File: src/rtl/fetch_pkg.sv
// rtl/fetch_pkg.sv - shared widths, halt opcode and queue entry type for the fetch queue
//
// Contents:
//   PC_W          fetch PC width (word addressed)
//   INSTR_W       instruction width, opcode in instr[15:12]
//   HALT_OP       opcode that stops fetching
//   fetch_entry_t one queued {pc, instr} pair
//   is_halt()     opcode test used when an instruction is pushed

package fetch_pkg;

    localparam int PC_W    = 16;
    localparam int INSTR_W = 16;

    localparam logic [3:0] HALT_OP = 4'hF;

    typedef struct packed {
        logic [PC_W-1:0]    pc;
        logic [INSTR_W-1:0] instr;
    } fetch_entry_t;

    function automatic logic is_halt(input logic [INSTR_W-1:0] instr);
        return instr[15:12] == HALT_OP;
    endfunction

endpackage

File: src/rtl/fetchq_fifo.sv
// rtl/fetchq_fifo.sv - parameterised synchronous FIFO with push, pop, flush and occupancy
//
// Parameters:
//   DEPTH    entries, power of two, >= 2
//   WIDTH    entry width in bits
// Ports:
//   i_clk    clock, rising edge
//   i_rst_n  asynchronous active-low reset; clears pointers, count and storage
//   i_push   write i_data at the tail
//   i_pop    drop the head entry
//   i_flush  empty the FIFO; overrides push and pop
//   i_data   tail write data
//   o_data   head entry (storage read at the read pointer)
//   o_count  occupancy, 0..DEPTH
//   o_empty  occupancy is zero
//   o_full   occupancy is DEPTH

module fetchq_fifo #(
    parameter int DEPTH = 4,
    parameter int WIDTH = 32
) (
    input  logic                   i_clk,
    input  logic                   i_rst_n,
    input  logic                   i_push,
    input  logic                   i_pop,
    input  logic                   i_flush,
    input  logic [WIDTH-1:0]       i_data,
    output logic [WIDTH-1:0]       o_data,
    output logic [$clog2(DEPTH):0] o_count,
    output logic                   o_empty,
    output logic                   o_full
);

    localparam int PTR_W = $clog2(DEPTH);
    localparam int CNT_W = PTR_W + 1;
    localparam logic [CNT_W-1:0] FULL_CNT = CNT_W'(DEPTH);

    logic [WIDTH-1:0] r_mem [DEPTH];
    logic [PTR_W-1:0] r_rd_ptr;
    logic [PTR_W-1:0] r_wr_ptr;
    logic [CNT_W-1:0] r_count;

    // Pointers are exactly log2(DEPTH) bits so they wrap without explicit modulo.
    // A push while full is only legal together with a pop; the write then lands in
    // the slot the head is vacating this same edge.
    always_ff @(posedge i_clk or negedge i_rst_n) begin
        if (!i_rst_n) begin
            r_rd_ptr <= '0;
            r_wr_ptr <= '0;
            r_count  <= '0;
            for (int i = 0; i < DEPTH; i++) begin
                r_mem[i] <= '0;
            end
        end else if (i_flush) begin
            r_rd_ptr <= '0;
            r_wr_ptr <= '0;
            r_count  <= '0;
        end else begin
            if (i_push) begin
                r_mem[r_wr_ptr] <= i_data;
                r_wr_ptr        <= r_wr_ptr + 1'b1;
            end
            if (i_pop) begin
                r_rd_ptr <= r_rd_ptr + 1'b1;
            end
            if (i_push && !i_pop) begin
                r_count <= r_count + 1'b1;
            end else if (!i_push && i_pop) begin
                r_count <= r_count - 1'b1;
            end
        end
    end

    assign o_data  = r_mem[r_rd_ptr];
    assign o_count = r_count;
    assign o_empty = (r_count == '0);
    assign o_full  = (r_count == FULL_CNT);

endmodule

File: src/rtl/fetch_queue.sv
// rtl/fetch_queue.sv - instruction prefetch queue: fetch PC, halt and branch redirect around fetchq_fifo
//
// Optional feature macro: FETCHQ_BYPASS_EN (empty-queue same-cycle bypass to decode)
//
// Parameters:
//   DEPTH          queue entries, power of two, >= 2
// Ports:
//   clk            pipeline clock, rising edge
//   reset          asynchronous active-low reset
//   imem_addr      instruction memory address (the fetch PC)
//   imem_rdata     combinational instruction read of imem_addr
//   stall          decode cannot accept this cycle
//   branch_taken   redirect from execute; flushes queue, beats push/pop/halt
//   branch_target  PC to fetch from after a redirect
//   out_valid      head entry valid
//   out_pc         head entry PC
//   out_instr      head entry instruction
//   fetch_halted   a halt opcode was pushed; no further fetch until a redirect
//   count          queue occupancy

module fetch_queue
    import fetch_pkg::*;
#(
    parameter int DEPTH = 4
) (
    input  logic                   clk,
    input  logic                   reset,
    output logic [PC_W-1:0]        imem_addr,
    input  logic [INSTR_W-1:0]     imem_rdata,
    input  logic                   stall,
    input  logic                   branch_taken,
    input  logic [PC_W-1:0]        branch_target,
    output logic                   out_valid,
    output logic [PC_W-1:0]        out_pc,
    output logic [INSTR_W-1:0]     out_instr,
    output logic                   fetch_halted,
    output logic [$clog2(DEPTH):0] count
);

    logic [PC_W-1:0] r_pc;
    logic            r_halted;

    fetch_entry_t w_new;
    fetch_entry_t w_head;
    fetch_entry_t w_out;
    logic         w_fifo_empty;
    logic         w_fifo_full;
    logic         w_fifo_push;
    logic         w_fifo_pop;
    logic         w_push;
    logic         w_pop;
    logic [$clog2(DEPTH):0] w_fifo_count;

    assign w_new = '{pc: r_pc, instr: imem_rdata};

`ifdef FETCHQ_BYPASS_EN
    // With nothing queued, the entry being fetched this cycle goes straight to decode.
    // This is written without w_push so out_valid does not loop back through w_pop.
    logic w_bypass;
    assign w_bypass  = w_fifo_empty && !r_halted && !branch_taken;
    assign out_valid = !w_fifo_empty || w_bypass;
    assign w_out     = w_bypass ? w_new : w_head;
`else
    assign out_valid = !w_fifo_empty;
    assign w_out     = w_head;
`endif

    assign w_pop  = out_valid && !stall && !branch_taken;
    assign w_push = !r_halted && !branch_taken && (!w_fifo_full || w_pop);

    // A pop seen while the FIFO is empty can only be a bypassed entry: it is consumed
    // directly and never stored.
    assign w_fifo_push = w_push && !(w_fifo_empty && w_pop);
    assign w_fifo_pop  = w_pop && !w_fifo_empty;

    fetchq_fifo #(
        .DEPTH (DEPTH),
        .WIDTH ($bits(fetch_entry_t))
    ) u_fifo (
        .i_clk   (clk),
        .i_rst_n (reset),
        .i_push  (w_fifo_push),
        .i_pop   (w_fifo_pop),
        .i_flush (branch_taken),
        .i_data  (w_new),
        .o_data  (w_head),
        .o_count (w_fifo_count),
        .o_empty (w_fifo_empty),
        .o_full  (w_fifo_full)
    );

    always_ff @(posedge clk or negedge reset) begin
        if (!reset) begin
            r_pc     <= '0;
            r_halted <= 1'b0;
        end else if (branch_taken) begin
            r_pc     <= branch_target;
            r_halted <= 1'b0;
        end else if (w_push) begin
            r_pc <= r_pc + 1'b1;
            if (is_halt(imem_rdata)) begin
                r_halted <= 1'b1;
            end
        end
    end

    assign imem_addr    = r_pc;
    assign out_pc       = w_out.pc;
    assign out_instr    = w_out.instr;
    assign fetch_halted = r_halted;
    assign count        = w_fifo_count;

endmodule

File: config.mk
export PLATFORM = ihp-sg13g2
export DESIGN_NAME = fetch_queue
export DESIGN_NICKNAME = d
export VERILOG_FILES = /design/src/rtl/fetch_pkg.sv /design/src/rtl/fetchq_fifo.sv /design/src/rtl/fetch_queue.sv
export SDC_FILE = /design/constraint.sdc
export NUM_CORES = 1
export LEC_CHECK = 0
export BUFFER_PORTS_ARGS = -buffer_cell sg13g2_buf_2
export CAP_MARGIN = 25
export CORE_MARGIN = 17
export CORE_UTILIZATION = 50
export DETAILED_ROUTE_END_ITERATION = 7
export GPL_ROUTABILITY_DRIVEN = 0
export PLACE_DENSITY = 0.78
export REMOVE_ABC_BUFFERS = 1
export SLEW_MARGIN = 25
export SYNTH_ARGS = -nofsm -noshare
export SYNTH_HDL_FRONTEND = slang
export SYNTH_SLANG_ARGS = --single-unit
File: constraint.sdc
create_clock -name clk -period 1.31 [get_ports clk]
set_input_delay 0.131 -clock clk [delete_from_list [all_inputs] [get_ports clk]]
set_output_delay 0.131 -clock clk [all_outputs]
set_load 0.01 [all_outputs]
==> impl_results.md <==
* Outcome: finished with violations
* Violated checks: max-fanout violations
* Yosys cell types at 28
* Clock tree buffer depth at 3
* Largest family of logic cells by synthesized area: multiplexers
* Worst skew pair latency at 370 ps
* Synthesized flop and latch total at 152
* Post-synthesis xor/xnor area fraction at 2.13%
* P_int at 13.8 mW
* Antenna diodes at 0
* RSZ-0062 raised after global routing: yes
* Largest cells by area after synthesis: dfrbpq_1 (58%), mux2_1 (18%), mux4_1 (9.4%), buf_8 (2.4%), xor2_1 (1.6%)
* Post-synthesis compound-gate area fraction at 1.87%
* CP Class: reg -> out
* HP Class: in -> async
* Seq/Total Area, Yosys at 57.6%
* Max Cap Viol at 0
* Vias in the first global route at 5168
* VDD IR max at 13.7 mV
* Fin crit share at 97.2%
* Max-fanout violation count at 1
* Slew Limit Fails at 0
* Remaining DRCs at 0
* Metal4 routed WL at 521 um
* Synth top area share at 57.6%
* Crit-path cells: buf_2 -> mux4_1 -> buf_2
* Routed Metal3 length at 10.6 mm
* Initial Utilization at 50.8%
* Gr ovfl total at 0
* P per Cell Area at 1050 nW/um^2
* Largest net degree at the start of global routing at 17
* Simple-gate area share of the yosys netlist at 5.51%
* DR vias/cell at 6.49
* DP Worst Slack at 68.7 ps
* CTS Sinks at 152
* Fillers at 1128
* First-pass GRT wire length at 37.1 mm
* Count leader, synth: dfrbpq_1
* Layout area overhead at 24.5%
* Worst-path clk slew at 30 ps
* Final hold vios at 0
* Tightest Pin Transition at 249 ps
* Post-synthesis area per instance at 26.5 um^2
* H-tree depth at 5
* Syn Std Cell Area at 12900 um^2
* Slew HR at 90.1%
* Finish-stage setup viols at 0
* Clk pwr share at 30.9%
* CP arrival at 1140 ps
* Sequential share of power at 54.0%
* Setup slack, reg-to-reg at 60 ps
* Area of the multi-input gates at 4790 um^2
* Register Area at 7450 um^2
* Top cell by count, worst path: buf_2
* Total wire length at 23.9 mm
* Setup WS post-layout at 36.7 ps
* I/O pin cnt at 89
* Clock Skew at 5.65 ps
* Synth cell count leaders: dfrbpq_1 (152), mux2_1 (129), mux4_1 (32), buf_1 (23)
* Tap cells at 0
* Startpoint types: flip-flop
* GRT Util Overall at 8.41%
* Remaining antenna violation count at 0
* Die width at 195 um
* Routed via count at 4572
* Postcts setup bufs at 0
* NetSw at 3.14 mW
* Share of layout cells above drive strength 1 at 25.8%
* Top delay family on crit path: multiplexers
* Switching power as a share of total power at 18.5%
* Max Freq at 0.785 GHz
* Crit path buffers/inverters at 2
* Logic gate share of total power at 15.2%
* Worst-path maximum fanout at 5
* Area of the die at 38000 um^2
* Drt pass-1 iters at 4
* Min Tclk post-route at 1270 ps
* DR iter-0 viols at 229
* Detail Placement HPWL at 17.1 mm
* Wirelength per Cell at 33.9 um
* Die H at 195 um
* Top FF cell, synth: dfrbpq_1
* Lkg Pwr at 737 nW
* Mux cell area share after synthesis at 27.5%
* Row cnt at 42
* Power Total at 17.0 mW
* Element type at the critical path end: output port
* Mapped Cells at 488
* Initial antenna violation count at 0
* Slowest cell on the critical path: mux4_1
* Leading area contributor after synthesis: dfrbpq_1
* Final core utilization at 63.2%
* Root buf cell: buf_8
* WL Metal2 at 12.8 mm
* TritonCTS clock tree: done
* PortBufs at 88
* Data required time of the critical path at 1180 ps
* Largest stage delay on the critical path at 280 ps
* Cts bufs inserted at 49
* Synthesis Warnings at 1
* Core area at 25500 um^2
* Final net count at 735
-- layout make-up --
| class | instances | area share, % |
|---|---|---|
| Sequential cell | 152 | 46.3 |
| Multi-Input combinational cell | 280 | 29.8 |
| Timing Repair Buffer | 211 | 14.2 |
| Clock buffer | 49 | 9.34 |
| Clock inverter | 8 | 0.271 |
| Inverter | 5 | 0.169 |
-- sequential cells by signal, indices dropped and copies added (netlist names) --
register and count:
u_fifo.r_mem 128, u_fifo.r_wr_ptr 2, imem_addr 16, u_fifo.o_count 3
u_fifo.r_rd_ptr 2, fetch_halted 1
-- per-layer routing --
layer	share of wire, %	GRT usage (%)
Metal5	0	0
Metal3	44	13.3
Metal2	54	20.9
Metal4	2.2	0.384
-- placed cells by master (no fill, tap or decap), types with 4 or more instances in the layout --
cell,instances
mux4_1,32
nand3_1,6
xor2_1,14
mux2_1,129
buf_8,47
buf_2,106
nand4_1,12
xnor2_1,5
nand2_1,21
dfrbpq_1,150
nor2_1,6
buf_1,54
o21ai_1,21
dlygate4sd3_1,32
buf_4,5
and3_1,5
buf_16,16
and2_1,10
a21oi_1,4
inv_1,13
-- kinds of logic after synthesis --
kind of cell / Yosys count
XOR/XNOR: 19
AO/OA/AOI/OAI: 26
buffers and inverters: 56
AND/OR/NAND/NOR: 74
flip-flops: 152
multiplexers: 161
-- worst paths after layout --
kind	startpoint	endpoint	depth (start not counted)
min in group clk	stall	u_fifo.r_rd_ptr[0]$_DFFE_PN0P_	4
worst min register to register	u_fifo.r_mem[49]$_DFFE_PN0P_	u_fifo.r_mem[49]$_DFFE_PN0P_	1
max in group asynchronous	reset	u_fifo.r_mem[32]$_DFFE_PN0P_	3
worst min-delay path	reset	u_fifo.r_mem[71]$_DFFE_PN0P_	1
worst max register to register	fetch_halted$_DFFE_PN0P_	imem_addr[6]$_DFFE_PN0P_	6
worst max-delay path	u_fifo.r_rd_ptr[0]$_DFFE_PN0P_	out_pc[9]	3
-- power groups by stage --
| stage | Combinational (mW) | Sequential, mW | Clock, mW |
|---|---|---|---|
| after global routing | 2.77 | 9.28 | 5.47 |
| after CTS | 2.58 | 9.16 | 5.26 |
| final | 2.57 | 9.16 | 5.24 |
| after detailed placement | 2.49 | 9.19 | 0 |
| after global placement | 2.43 | 9.11 | 0 |
| after floorplan | 1.62 | 9.04 | 0 |
-- repair_timing --
action / CTS / global route
hold buffers: 32 / 0
resized for setup: 5 / 13
endpoints found under the hold margin: 80 / 0
endpoints found under the setup margin: 32 / 52
-- stage by stage --
| step | hold WS, ps | setup TNS (ps) | std cells | cell area (um^2) |
|---|---|---|---|---|
| global route | 7.37 | -161 | 705 | 16100 |
| CTS | 5.99 | -1170 | 705 | 16000 |
| finish | 29.0 | 0 | 705 | 16100 |
| detailed placement | 307 | 0 | 616 | 13900 |
| floorplan | 184 | -61130 | 437 | 12300 |
| global placement | 303 | 0 | 616 | 13900 |
No activity file was read; power rests on OpenSTA's default activity.
